===== config.mk =====
export PLATFORM = ihp-sg13g2
export DESIGN_NAME = cc_max_finder
export DESIGN_NICKNAME = d
export VERILOG_FILES = /design/src/rtl/cc_max_finder_pkg.sv /design/src/rtl/cc_max_finder_greaterthan.sv /design/src/rtl/cc_max_finder.sv
export SDC_FILE = /design/constraint.sdc
export NUM_CORES = 1
export LEC_CHECK = 0
export ABC_AREA = 1
export BUFFER_PORTS_ARGS = -buffer_cell sg13g2_buf_2
export CORE_UTILIZATION = 54
export CTS_BUF_LIST = sg13g2_buf_16
export DETAILED_ROUTE_END_ITERATION = 8
export PLACE_DENSITY_LB_ADDON = 0.3
export SLEW_MARGIN = 40
export SYNTH_ARGS = -nofsm -noshare
export SYNTH_HDL_FRONTEND = slang
export SYNTH_HIERARCHICAL = 1
export SYNTH_SLANG_ARGS = --single-unit

===== constraint.sdc =====
create_clock -name CC_MAXFINDER_CLOCK_50 -period 1.6 [get_ports CC_MAXFINDER_CLOCK_50]
set_clock_uncertainty 0.05 [all_clocks]
set_input_delay 0 -clock CC_MAXFINDER_CLOCK_50 [delete_from_list [all_inputs] [get_ports CC_MAXFINDER_CLOCK_50]]
set_output_delay 0 -clock CC_MAXFINDER_CLOCK_50 [all_outputs]
set_load 0.01 [all_outputs]

===== src/rtl/cc_max_finder_pkg.sv =====
// Shared definitions for the running-maximum search block.
// Holds the state encoding and the index-width helper.
package cc_max_finder_pkg;

    typedef enum logic [1:0] {
        ST_IDLE  = 2'd0,
        ST_FIRST = 2'd1,
        ST_SCAN  = 2'd2,
        ST_DONE  = 2'd3
    } state_t;

    // Smallest width able to count 0..words-1, i.e. ceil(log2(words)).
    function automatic int index_width(input int words);
        int w;
        w = 0;
        for (int i = 0; i < 31; i++) begin
            if ((1 << i) < words) begin
                w = i + 1;
            end
        end
        return w;
    endfunction

endpackage


===== src/rtl/cc_max_finder_greaterthan.sv =====
// Unsigned full-width strict magnitude comparator: greaterthan_Out = (A > B).
// Equal operands report 0, which is what makes the search keep the earliest index.
module CC_GREATERTHAN
    import cc_max_finder_pkg::*;
#(
    parameter int NUMBER_DATAWIDTH = 8
) (
    input  logic [NUMBER_DATAWIDTH-1:0] CC_GREATERTHAN_dataA_InBUS,
    input  logic [NUMBER_DATAWIDTH-1:0] CC_GREATERTHAN_dataB_InBUS,
    output logic                        CC_GREATERTHAN_greaterthan_Out
);

    assign CC_GREATERTHAN_greaterthan_Out =
        (CC_GREATERTHAN_dataA_InBUS > CC_GREATERTHAN_dataB_InBUS);

endmodule


===== src/rtl/cc_max_finder.sv =====
// Running-maximum search over a burst of NUMBER_WORDS words taken on a valid/ready stream.
// Reports the maximum and the index of its first occurrence, then pulses done for one cycle.
module cc_max_finder
    import cc_max_finder_pkg::*;
#(
    parameter int NUMBER_DATAWIDTH  = 8,
    parameter int NUMBER_WORDS      = 16,
    parameter int NUMBER_INDEXWIDTH = 4
) (
    input  logic                         CC_MAXFINDER_CLOCK_50,
    input  logic                         CC_MAXFINDER_RESET_InLow,
    input  logic                         CC_MAXFINDER_start_In,
    input  logic                         CC_MAXFINDER_clear_In,
    input  logic [NUMBER_DATAWIDTH-1:0]  CC_MAXFINDER_data_InBUS,
    input  logic                         CC_MAXFINDER_dataValid_In,
    output logic                         CC_MAXFINDER_dataReady_Out,
    output logic [NUMBER_DATAWIDTH-1:0]  CC_MAXFINDER_max_OutBUS,
    output logic [NUMBER_INDEXWIDTH-1:0] CC_MAXFINDER_index_OutBUS,
    output logic                         CC_MAXFINDER_busy_Out,
    output logic                         CC_MAXFINDER_done_Out
);

    localparam int LP_CW = index_width(NUMBER_WORDS);
    localparam logic [LP_CW-1:0] LP_LAST = LP_CW'(NUMBER_WORDS - 1);
    localparam logic [LP_CW-1:0] LP_ONE  = LP_CW'(1);

    state_t                        r_state;
    logic [NUMBER_DATAWIDTH-1:0]   r_max;
    logic [NUMBER_INDEXWIDTH-1:0]  r_index;
    logic [LP_CW-1:0]              r_counter;
    logic                          r_ready;
    logic                          r_busy;
    logic                          r_done;

    logic                          w_transfer;
    logic                          w_greater;

    assign w_transfer = CC_MAXFINDER_dataValid_In & r_ready;

    CC_GREATERTHAN #(
        .NUMBER_DATAWIDTH(NUMBER_DATAWIDTH)
    ) u_greaterthan (
        .CC_GREATERTHAN_dataA_InBUS    (CC_MAXFINDER_data_InBUS),
        .CC_GREATERTHAN_dataB_InBUS    (r_max),
        .CC_GREATERTHAN_greaterthan_Out(w_greater)
    );

    // clear wins over everything else; ready/busy/done are registered alongside the state.
    always_ff @(posedge CC_MAXFINDER_CLOCK_50 or negedge CC_MAXFINDER_RESET_InLow) begin
        if (!CC_MAXFINDER_RESET_InLow) begin
            r_state   <= ST_IDLE;
            r_max     <= '0;
            r_index   <= '0;
            r_counter <= '0;
            r_ready   <= 1'b0;
            r_busy    <= 1'b0;
            r_done    <= 1'b0;
        end else if (CC_MAXFINDER_clear_In) begin
            r_state <= ST_IDLE;
            r_ready <= 1'b0;
            r_busy  <= 1'b0;
            r_done  <= 1'b0;
        end else begin
            r_done <= 1'b0;
            case (r_state)
                ST_IDLE, ST_DONE: begin
                    if (CC_MAXFINDER_start_In) begin
                        r_state   <= ST_FIRST;
                        r_counter <= '0;
                        r_busy    <= 1'b1;
                        r_ready   <= 1'b1;
                    end else begin
                        r_state <= ST_IDLE;
                    end
                end
                ST_FIRST: begin
                    if (w_transfer) begin
                        r_max     <= CC_MAXFINDER_data_InBUS;
                        r_index   <= '0;
                        r_counter <= LP_ONE;
                        r_state   <= ST_SCAN;
                    end
                end
                ST_SCAN: begin
                    if (w_transfer) begin
                        if (w_greater) begin
                            r_max   <= CC_MAXFINDER_data_InBUS;
                            r_index <= NUMBER_INDEXWIDTH'(r_counter);
                        end
                        r_counter <= r_counter + LP_ONE;
                        if (r_counter == LP_LAST) begin
                            r_state <= ST_DONE;
                            r_done  <= 1'b1;
                            r_busy  <= 1'b0;
                            r_ready <= 1'b0;
                        end
                    end
                end
                default: begin
                    r_state <= ST_IDLE;
                    r_ready <= 1'b0;
                    r_busy  <= 1'b0;
                end
            endcase
        end
    end

    assign CC_MAXFINDER_dataReady_Out = r_ready;
    assign CC_MAXFINDER_max_OutBUS    = r_max;
    assign CC_MAXFINDER_index_OutBUS  = r_index;
    assign CC_MAXFINDER_busy_Out      = r_busy;
    assign CC_MAXFINDER_done_Out      = r_done;

endmodule

==> reports/qor.csv, run 1 <==
metric,value,unit
Lkg Pwr,89.0,nW
CTS Buf Count,5,
htree depth,2,
Layout area overhead,23.1,%
Metal2 WL,2230,um
"Arr. time, crit path",1.39,ns
maximum root-to-sink buffer count,2,
grt ovf,0,
post-DR vias/cell,5.76,
Final ANT Viol Nets,0,
Crit path required time,1.56,ns
DR WL/cell,20.1,um
"Clk Latency, worst-skew pair",0.13,ns
register area share after synthesis,45.1,%
RSZ-0062 raised after global routing,no,
max cap viols,0,
# Taps,0,
endpoints failing hold,0,
TritonCTS clock tree,built,
routed wl Metal3,1660,um
clock network power share,29.8,%
post-layout util,70.4,%
"IR drop worst, VDD",0.00550,V
vias in the first global route,1103,
Pwr Density,766,nW/um^2
Worst-path clk slew,0.02,ns
routability cong.,0.470,
Initial Util,57.2,%
outcome,completed,
Final WS setup,0.169,ns
initial antenna violation count,0,
DRT Pass-1 Iters,4,
total power,2.05,mW
sw power,0.522,mW
syn_nets,181,
Setup crit end kind,register,
top layer reached by signal wires,Metal4,
Core ar.,3800,um^2
largest net degree at the start of global routing,9,
post-DP HPWL,3260,um
synthesized flop and latch total,20,
setup violators final,0,
row count,16,
Setup CP Type,reg -> reg,
Buffers on Ports,27,
Die H,98.4,um
Ys Warns,4,
syn_area_per_cell,12.9,um^2
power share of the combinational group,23.8,%
Post-Route WL,4110,um
Overall Global Routing Usage,6.45,%
NumNets Final,220,
f_max,0.699,GHz
max-fanout violation count,0,
period utilisation layout,89.4,%
final instance area,2680,um^2
CP max FO,7,
cell-internal power,1.53,mW
Worst-Margin Slew,0.226,ns
drt drc,0,
Seq pwr share,46.3,%
CTS sink cnt,20,
worst hold path type,in -> reg,
die area,9690,um^2
dpl cell area,2430,um^2
setup_tns,0,ns
Via Count,1181,
share of layout cells above drive strength 1,22.0,%
Metal4 WL,216,um
clock root buffer,buf_16,
Mapped Cells,168,
Synth cell types,21,
Tmin final,1.43,ns
Max-slew headroom,91.0,%
antenna cells,0,
Post-Syn Area,2170,um^2
fin. max-slew vios,0,
CP Launch Type,register,
initial DRC count,104,
first-pass GRT wire length,6600,um
IO Count,28,
dpl ws,0.138,ns
die width,98.4,um
Sw Share,25.5,%
==> metal layers <==
layer,vias to the layer above,GRT usage [%]
Metal1,624,-
Metal5,-,0
Metal2,515,17.8
Metal3,42,9.13
Metal4,0,0
==> metrics by stage <==
stage / std cells / hold WS [ns]
3_3_place_gp: 198 / 0.151
5_1_grt: 205 / 0.0149
4_1_cts: 203 / 0.0109
2_1_floorplan: 168 / 0.0470
3_5_place_dp: 198 / 0.154
6_report: 205 / 0.0124
==> state kept, by name (all words and copies together) (netlist names) <==
| signal | flops |
|---|---|
| CC_MAXFINDER_busy_Out | 1 |
| CC_MAXFINDER_done_Out | 1 |
| CC_MAXFINDER_index_OutBUS | 4 |
| CC_MAXFINDER_max_OutBUS | 8 |
| r_counter | 4 |
| r_state | 2 |
==> cells in the mapped netlist <==
| library cell | instances | area, um^2 |
|---|---|---|
| nand2_1 | 49 | 356 |
| inv_1 | 21 | 114 |
| dfrbpq_1 | 20 | 980 |
| nor2_1 | 19 | 138 |
| nand4_1 | 13 | 142 |
| nand3_1 | 7 | 63.5 |
| a21oi_1 | 6 | 54.4 |
| nor2b_1 | 6 | 54.4 |
| o21ai_1 | 6 | 54.4 |
| nand2_2 | 4 | 43.5 |
| buf_1 | 3 | 21.8 |
| nor2_2 | 3 | 32.7 |
| inv_2 | 2 | 14.5 |
| xor2_1 | 2 | 29.0 |
| a22oi_1 | 1 | 10.8 |
| buf_2 | 1 | 9.07 |
| buf_4 | 1 | 14.5 |
| inv_4 | 1 | 10.9 |
| nand2b_1 | 1 | 9.07 |
| nor2b_2 | 1 | 12.7 |
| nor3_1 | 1 | 9.07 |
==> cell families after synthesis <==
group | Yosys count | synth area share [%]
xor+xnor | 2 | 1.34
flops | 20 | 45.1
buf+inv | 29 | 8.51
compound gates | 13 | 5.51
simple gates | 104 | 39.6
==> critical path, cell delays in order, from the launching register on <==
cell,delay (ns)
dfrbpq_1,0.22
inv_4,0.04
nand2_1,0.04
o21ai_1,0.05
inv_1,0.06
nand2_2,0.06
nor2_2,0.08
nand2_1,0.06
a21oi_1,0.08
nand2b_1,0.09
buf_1,0.14
buf_2,0.14
nand4_1,0.15
nand2_1,0.06
==> timing repair <==
action / 4_1_cts / 5_1_grt
hold buffers: 0 / 0
gates resized for setup: 0 / 1
setup buffers: 0 / 2
endpoints found under the setup margin: 0 / 4
==> power groups by stage <==
stage	clock network, mW	registers, mW	logic [mW]
final	0.612	0.950	0.489
after CTS	0.623	0.950	0.489
after global placement	0	0.948	0.472
after floorplan	0	0.959	0.307
after detailed placement	0	0.955	0.486
after global routing	0.644	0.966	0.551
==> final cells by class <==
class	instances	area (um^2)
Sequential cell	20	980
Fill cell	184	1130
Inverter	24	140
Timing Repair Buffer	37	321
Clock buffer	5	227
Multi-Input combinational cell	119	1010
==> layout by cell type (no fill, tap or decap) <==
cell type / count
a21oi_1: 6
a22oi_1: 1
buf_1: 8
buf_16: 5
buf_2: 29
dfrbpq_1: 20
inv_1: 21
inv_2: 2
inv_4: 1
nand2_1: 49
nand2_2: 4
nand2b_1: 1
nand3_1: 7
nand4_1: 13
nor2_1: 19
nor2_2: 3
nor2b_1: 6
nor2b_2: 1
nor3_1: 1
o21ai_1: 6
xor2_1: 2
==> final timing paths <==
path,end,depth (start not counted),slack [ns],start
worst min register to register,CC_MAXFINDER_index_OutBUS[2],2,0.24,CC_MAXFINDER_index_OutBUS[2]
min in group asynchronous,r_counter[1],1,0.05,CC_MAXFINDER_RESET_InLow
max in group asynchronous,r_state[1],2,1.16,CC_MAXFINDER_RESET_InLow
worst max register to register,CC_MAXFINDER_max_OutBUS[6],13,0.17,CC_MAXFINDER_max_OutBUS[7]
worst min-delay path,CC_MAXFINDER_max_OutBUS[4],3,0.01,CC_MAXFINDER_data_InBUS[4]
worst max-delay path,CC_MAXFINDER_max_OutBUS[6],13,0.17,CC_MAXFINDER_max_OutBUS[7]
Power figures use the tool's default switching activity.
==> inputs of run 2 (changes only) <==
CAP_MARGIN = 40   (was unset)
MAX_ROUTING_LAYER = Metal4   (was unset)
==> run 2 against run 1 <==
  * Total power is 0.14% higher
  * Maximum frequency is 0.70% higher
  * Die area did not move
  * Sequential power is essentially flat
  * First-iteration DRC count is 34% higher
==> reports/qor.csv, run 2 (synthesis gave the netlist of run 1 again) <==
metric,value,unit,change
DR WL/cell,20.1,um,about the same
row count,16,,unchanged
max cap viols,0,,unchanged
Metal2 WL,2310,um,was 2230 um
hold-fix buffers at CTS,0,,unchanged
Final ANT Viol Nets,0,,unchanged
vias in the first global route,1105,,was 1103
routability cong.,0.579,,was 0.470
Worst-path clk slew,0.02,ns,about the same
Buffers on Ports,27,,unchanged
Crit path required time,1.56,ns,about the same
"Clk Latency, worst-skew pair",0.13,ns,about the same
period utilisation layout,88.8,%,was 89.4%
worst hold path type,in -> reg,,unchanged
total power,2.05,mW,about the same
"commonest non-fill, non-tap cell in the layout",nand2_1,,unchanged
die area,9690,um^2,unchanged
CP max FO,7,,unchanged
initial antenna violation count,0,,unchanged
max-fanout violation count,0,,unchanged
register area,980,um^2,unchanged
drt drc,0,,unchanged
endpoints failing hold,0,,unchanged
worst hold margin,0.0103,ns,was 0.0124 ns
post-DP HPWL,3260,um,unchanged
share of layout cells above drive strength 1,22.0,%,unchanged
post-DR vias/cell,5.74,,was 5.76
Initial Util,57.2,%,unchanged
Worst-Margin Slew,0.229,ns,was 0.226 ns
CTS sink cnt,20,,unchanged
first-pass GRT wire length,6650,um,was 6600 um
Final WS setup,0.179,ns,was 0.169 ns
Via Count,1177,,was 1181
dpl cell area,2430,um^2,unchanged
# Taps,0,,unchanged
footprint of the multi-input gates,1010,um^2,unchanged
CTS Buf Count,5,,unchanged
DRT Pass-1 Iters,4,,unchanged
TritonCTS clock tree,built,,unchanged
htree depth,2,,unchanged
setup violators final,0,,unchanged
maximum root-to-sink buffer count,2,,unchanged
Overall Global Routing Usage,9.08,%,was 6.45%
initial DRC count,139,,was 104
CP Launch Type,register,,unchanged
Metal4 WL,175,um,was 216 um
largest net degree at the start of global routing,9,,unchanged
Largest register FFs,8,,unchanged
dpl ws,0.138,ns,unchanged
Max-slew headroom,90.9,%,was 91.0%
number of fill cells,184,,unchanged
"Arr. time, crit path",1.38,ns,was 1.39 ns
fin. max-slew vios,0,,unchanged
grt ovf,0,,unchanged
Core ar.,3800,um^2,unchanged
Pwr Density,767,nW/um^2,was 766 nW/um^2
Die H,98.4,um,unchanged
die width,98.4,um,unchanged
most frequent cells in the layout,"nand2_1 (49), buf_2 (29), inv_1 (21)",,unchanged
Lkg Pwr,89.0,nW,unchanged
f_max,0.704,GHz,was 0.699 GHz
Post-Route WL,4120,um,was 4110 um
antenna cells,0,,unchanged
NumNets Final,220,,unchanged
Setup crit end kind,register,,unchanged
IO Count,28,,unchanged
final instance area,2680,um^2,unchanged
RSZ-0062 raised after global routing,no,,unchanged
Layout area overhead,23.1,%,unchanged
Tmin final,1.42,ns,was 1.43 ns
routed wl Metal3,1640,um,was 1660 um
clock root buffer,buf_16,,unchanged
"IR drop worst, VDD",0.00550,V,about the same
setup_tns,0,ns,unchanged
outcome,completed,,unchanged
Setup CP Type,reg -> reg,,unchanged
-- run 2: cell counts in the layout (fill, tap and decap cells not counted) --
No cell type changed its count.
-- run 2: path summary, 6_finish.rpt --
| kind | end | cells past startpoint | from | slack (ns) |
|---|---|---|---|---|
| min | CC_MAXFINDER_max_OutBUS[4] | 3 | CC_MAXFINDER_data_InBUS[4] | 0.01 |
| max reg2reg | CC_MAXFINDER_max_OutBUS[6] | 13 | CC_MAXFINDER_max_OutBUS[7] | 0.18 |
| max | CC_MAXFINDER_max_OutBUS[6] | 13 | CC_MAXFINDER_max_OutBUS[7] | 0.18 |
| max in group asynchronous | CC_MAXFINDER_max_OutBUS[5] | 2 | CC_MAXFINDER_RESET_InLow | 1.15 |
| min in group asynchronous | r_counter[1] | 1 | CC_MAXFINDER_RESET_InLow | 0.05 |
| min reg2reg | CC_MAXFINDER_index_OutBUS[2] | 2 | CC_MAXFINDER_index_OutBUS[2] | 0.24 |
-- run 2: critical path, stage by stage, from the launching register on --
cell,delay (ns)
dfrbpq_1,0.21
inv_4,0.04
nand2_1,0.04
o21ai_1,0.05
inv_1,0.06
nand2_2,0.06
nor2_2,0.08
nand2_1,0.06
a21oi_1,0.08
nand2b_1,0.09
buf_1,0.14
buf_2,0.14
nand4_1,0.15
nand2_1,0.06
-- run 2: timing repair --
action | in CTS | in global routing
setup buffers | 0 | 2
resized for setup | 0 | 1
setup endpoints to repair | 0 | 4
-- run 2: area by class of cell --
cell class	instances	area share, %
multi-input combinational	119	37.7
sequential	20	36.6
timing repair buffer	37	12.0
clock buffer	5	8.47
inverter	24	5.22
-- run 2: stage by stage --
stage	util [%]	cells
floorplan	-	168
global placement	64.0	198
detailed placement	64.0	198
CTS	69.9	203
global route	70.4	205
finish	70.4	205
-- run 2: power breakdown --
part	switching (mW)	total (mW)	internal [mW]
clock network	0.161	0.615	0.454
registers	0.0791	0.949	0.870
logic	0.285	0.489	0.204
total	0.525	2.05	1.53
-- run 2: routing by layer --
layer / share of wire [%] / GRT usage (%) / vias to the layer above
Metal2: 56 / 18.1 / 513
Metal3: 40 / 9.13 / 41
Metal4: 4.2 / 0 / 0
Metal5: 0 / - / -
Metal1: - / - / 623
==> inputs of run 3 (changes only) <==
clock period = 1.81 ns   (was 1.6 ns; I/O delays follow)
==> run 3 against run 2 <==
  * Cell count fell by 1.5%
  * Total power down 11%
  * Cell area is 0.95% lower
  * Maximum frequency fell by 12%
  * Sequential power shrank 11%
  * Clock power fell by 13%
  * Hold slack improved by 0.0041 ns
  * Largest power group unchanged
  * Critical path depth down 1
  * Die area stayed put
  * Clock-buffer cell count did not move
  * Sequential share of layout area is 0.35 points higher
  * Register-to-register slack improved by 0.02 ns
==> reports/qor.csv, run 3 (synthesis gave the netlist of run 1 again) <==
metric,value,unit,change
max-fanout violation count,0,,unchanged
period utilisation layout,88.9,%,was 88.8%
routed wl Metal3,1620,um,was 1640 um
die area,9690,um^2,unchanged
"Clk Latency, worst-skew pair",0.13,ns,about the same
"commonest non-fill, non-tap cell in the layout",nand2_1,,unchanged
# Taps,0,,unchanged
Post-Route WL,4300,um,was 4120 um
die width,98.4,um,unchanged
"Arr. time, crit path",1.57,ns,was 1.38 ns
fin. max-slew vios,0,,unchanged
Core ar.,3800,um^2,unchanged
routability cong.,0.603,,was 0.579
Metal4 WL,348,um,was 175 um
postcts setup bufs,0,,unchanged
worst hold path type,in -> reg,,unchanged
CTS sink cnt,20,,unchanged
htree depth,2,,unchanged
Setup crit end kind,register,,unchanged
hold endpoint,CC_MAXFINDER_max_OutBUS[0],,was CC_MAXFINDER_max_OutBUS[4]
post-DR vias/cell,5.80,,was 5.74
TritonCTS clock tree,built,,unchanged
FF-to-FF setup slack,0.20,ns,was 0.18 ns
Largest register FFs,8,,unchanged
DR WL/cell,21.3,um,was 20.1 um
hold-fix buffers at CTS,0,,unchanged
share of layout cells above drive strength 1,21.3,%,was 22.0%
Setup CP Type,reg -> reg,,unchanged
maximum root-to-sink buffer count,2,,unchanged
worst reg2reg endpoint,CC_MAXFINDER_max_OutBUS[2],,was CC_MAXFINDER_max_OutBUS[6]
initial DRC count,115,,was 139
hold path startpoint,CC_MAXFINDER_data_InBUS[0],,was CC_MAXFINDER_data_InBUS[4]
Die H,98.4,um,unchanged
Lkg Pwr,87.0,nW,was 89.0 nW
antenna cells,0,,unchanged
RSZ-0062 raised after global routing,no,,unchanged
most frequent cells in the layout,"nand2_1 (49), buf_2 (27), inv_1 (21)",,"was nand2_1 (49), buf_2 (29), inv_1 (21)"
row count,16,,unchanged
final instance area,2650,um^2,was 2680 um^2
Crit path required time,1.77,ns,was 1.56 ns
Buffers on Ports,27,,unchanged
Max-slew headroom,90.4,%,was 90.9%
post-DP HPWL,3460,um,was 3260 um
drt drc,0,,unchanged
Worst-Margin Slew,0.241,ns,was 0.229 ns
Tmin final,1.61,ns,was 1.42 ns
setup_tns,0,ns,unchanged
post-layout util,69.7,%,was 70.4%
reg2reg path depth,12,,was 13
CP Launch Type,register,,unchanged
outcome,completed,,unchanged
Via Count,1172,,was 1177
max cap viols,0,,unchanged
NumNets Final,217,,was 220
DRT Pass-1 Iters,4,,unchanged
CP max FO,8,,was 7
Overall Global Routing Usage,9.41,%,was 9.08%
cts repair resizes,0,,unchanged
vias in the first global route,1146,,was 1105
Hold Path Stages,3,,unchanged
Pwr Density,688,nW/um^2,was 767 nW/um^2
largest net degree at the start of global routing,9,,unchanged
reg2reg start,CC_MAXFINDER_max_OutBUS[0],,was CC_MAXFINDER_max_OutBUS[7]
Metal2 WL,2330,um,was 2310 um
setup violators final,0,,unchanged
endpoints failing hold,0,,unchanged
grt ovf,0,,unchanged
fin cells,202,,was 205
Initial Util,57.2,%,unchanged
initial antenna violation count,0,,unchanged
Worst-path clk slew,0.02,ns,about the same
CTS Buf Count,5,,unchanged
Layout area overhead,22.0,%,was 23.1%
f_max,0.621,GHz,was 0.704 GHz
IO Count,28,,unchanged
"IR drop worst, VDD",0.00577,V,was 0.00550 V
Final ANT Viol Nets,0,,unchanged
dpl cells,197,,was 198
dpl cell area,2420,um^2,was 2430 um^2
first-pass GRT wire length,7110,um,was 6650 um
clock root buffer,buf_16,,unchanged
[run 3: changes by cell type in the layout (fill, tap and decap cells not counted)]
cell	change
buf_1	-1
buf_2	-2
[run 3: cell type report]
cell class | count | area, um^2
Clock buffer | 5 | 227
Fill cell | 203 | 1150
Inverter | 24 | 140
Multi-Input combinational cell | 119 | 1010
Sequential cell | 20 | 980
Timing Repair Buffer | 34 | 296
[run 3: worst max-delay path by stage]
| stage | from | to |
|---|---|---|
| final | CC_MAXFINDER_max_OutBUS[0] | CC_MAXFINDER_max_OutBUS[2] |
| after global routing | CC_MAXFINDER_max_OutBUS[0] | CC_MAXFINDER_max_OutBUS[2] |
| after CTS | CC_MAXFINDER_max_OutBUS[0] | CC_MAXFINDER_max_OutBUS[5] |
| after detailed placement | CC_MAXFINDER_max_OutBUS[0] | CC_MAXFINDER_max_OutBUS[5] |
| after global placement | CC_MAXFINDER_max_OutBUS[7] | CC_MAXFINDER_max_OutBUS[0] |
| after floorplan | CC_MAXFINDER_max_OutBUS[7] | CC_MAXFINDER_max_OutBUS[0] |
[run 3: routing by layer]
| metal | global-route usage, % | part of all wire [%] |
|---|---|---|
| Metal2 | 19.2 | 54 |
| Metal3 | 8.51 | 38 |
| Metal4 | 0.778 | 8.1 |
| Metal5 | - | 0 |
[run 3: where the power goes]
group | total, mW | switching [mW] | internal [mW]
combinational | 0.442 | 0.265 | 0.177
clock | 0.537 | 0.136 | 0.401
sequential | 0.845 | 0.0762 | 0.769
total | 1.82 | 0.477 | 1.35
[run 3: per-stage QoR]
stage / hold slack, ns / worst slack [ns] / power (mW)
2_1_floorplan: 0.0470 / 0.606 / 1.12
3_3_place_gp: 0.142 / 0.372 / 1.26
3_5_place_dp: 0.152 / 0.252 / 1.29
4_1_cts: 0.0106 / 0.228 / 1.83
5_1_grt: 0.0204 / 0.0203 / 1.92
6_report: 0.0143 / 0.201 / 1.82
[run 3: worst max-delay path: stages, from the launching register on]
cell and delay, ns:
dfrbpq_1 0.20, inv_1 0.05, nor2_1 0.09, nor2_1 0.08, o21ai_1 0.11, nand2_1 0.09
nand2_1 0.05, a21oi_1 0.06, nand2b_1 0.20, nand3_1 0.19, buf_1 0.19, nand2_1 0.08
nand2_1 0.05
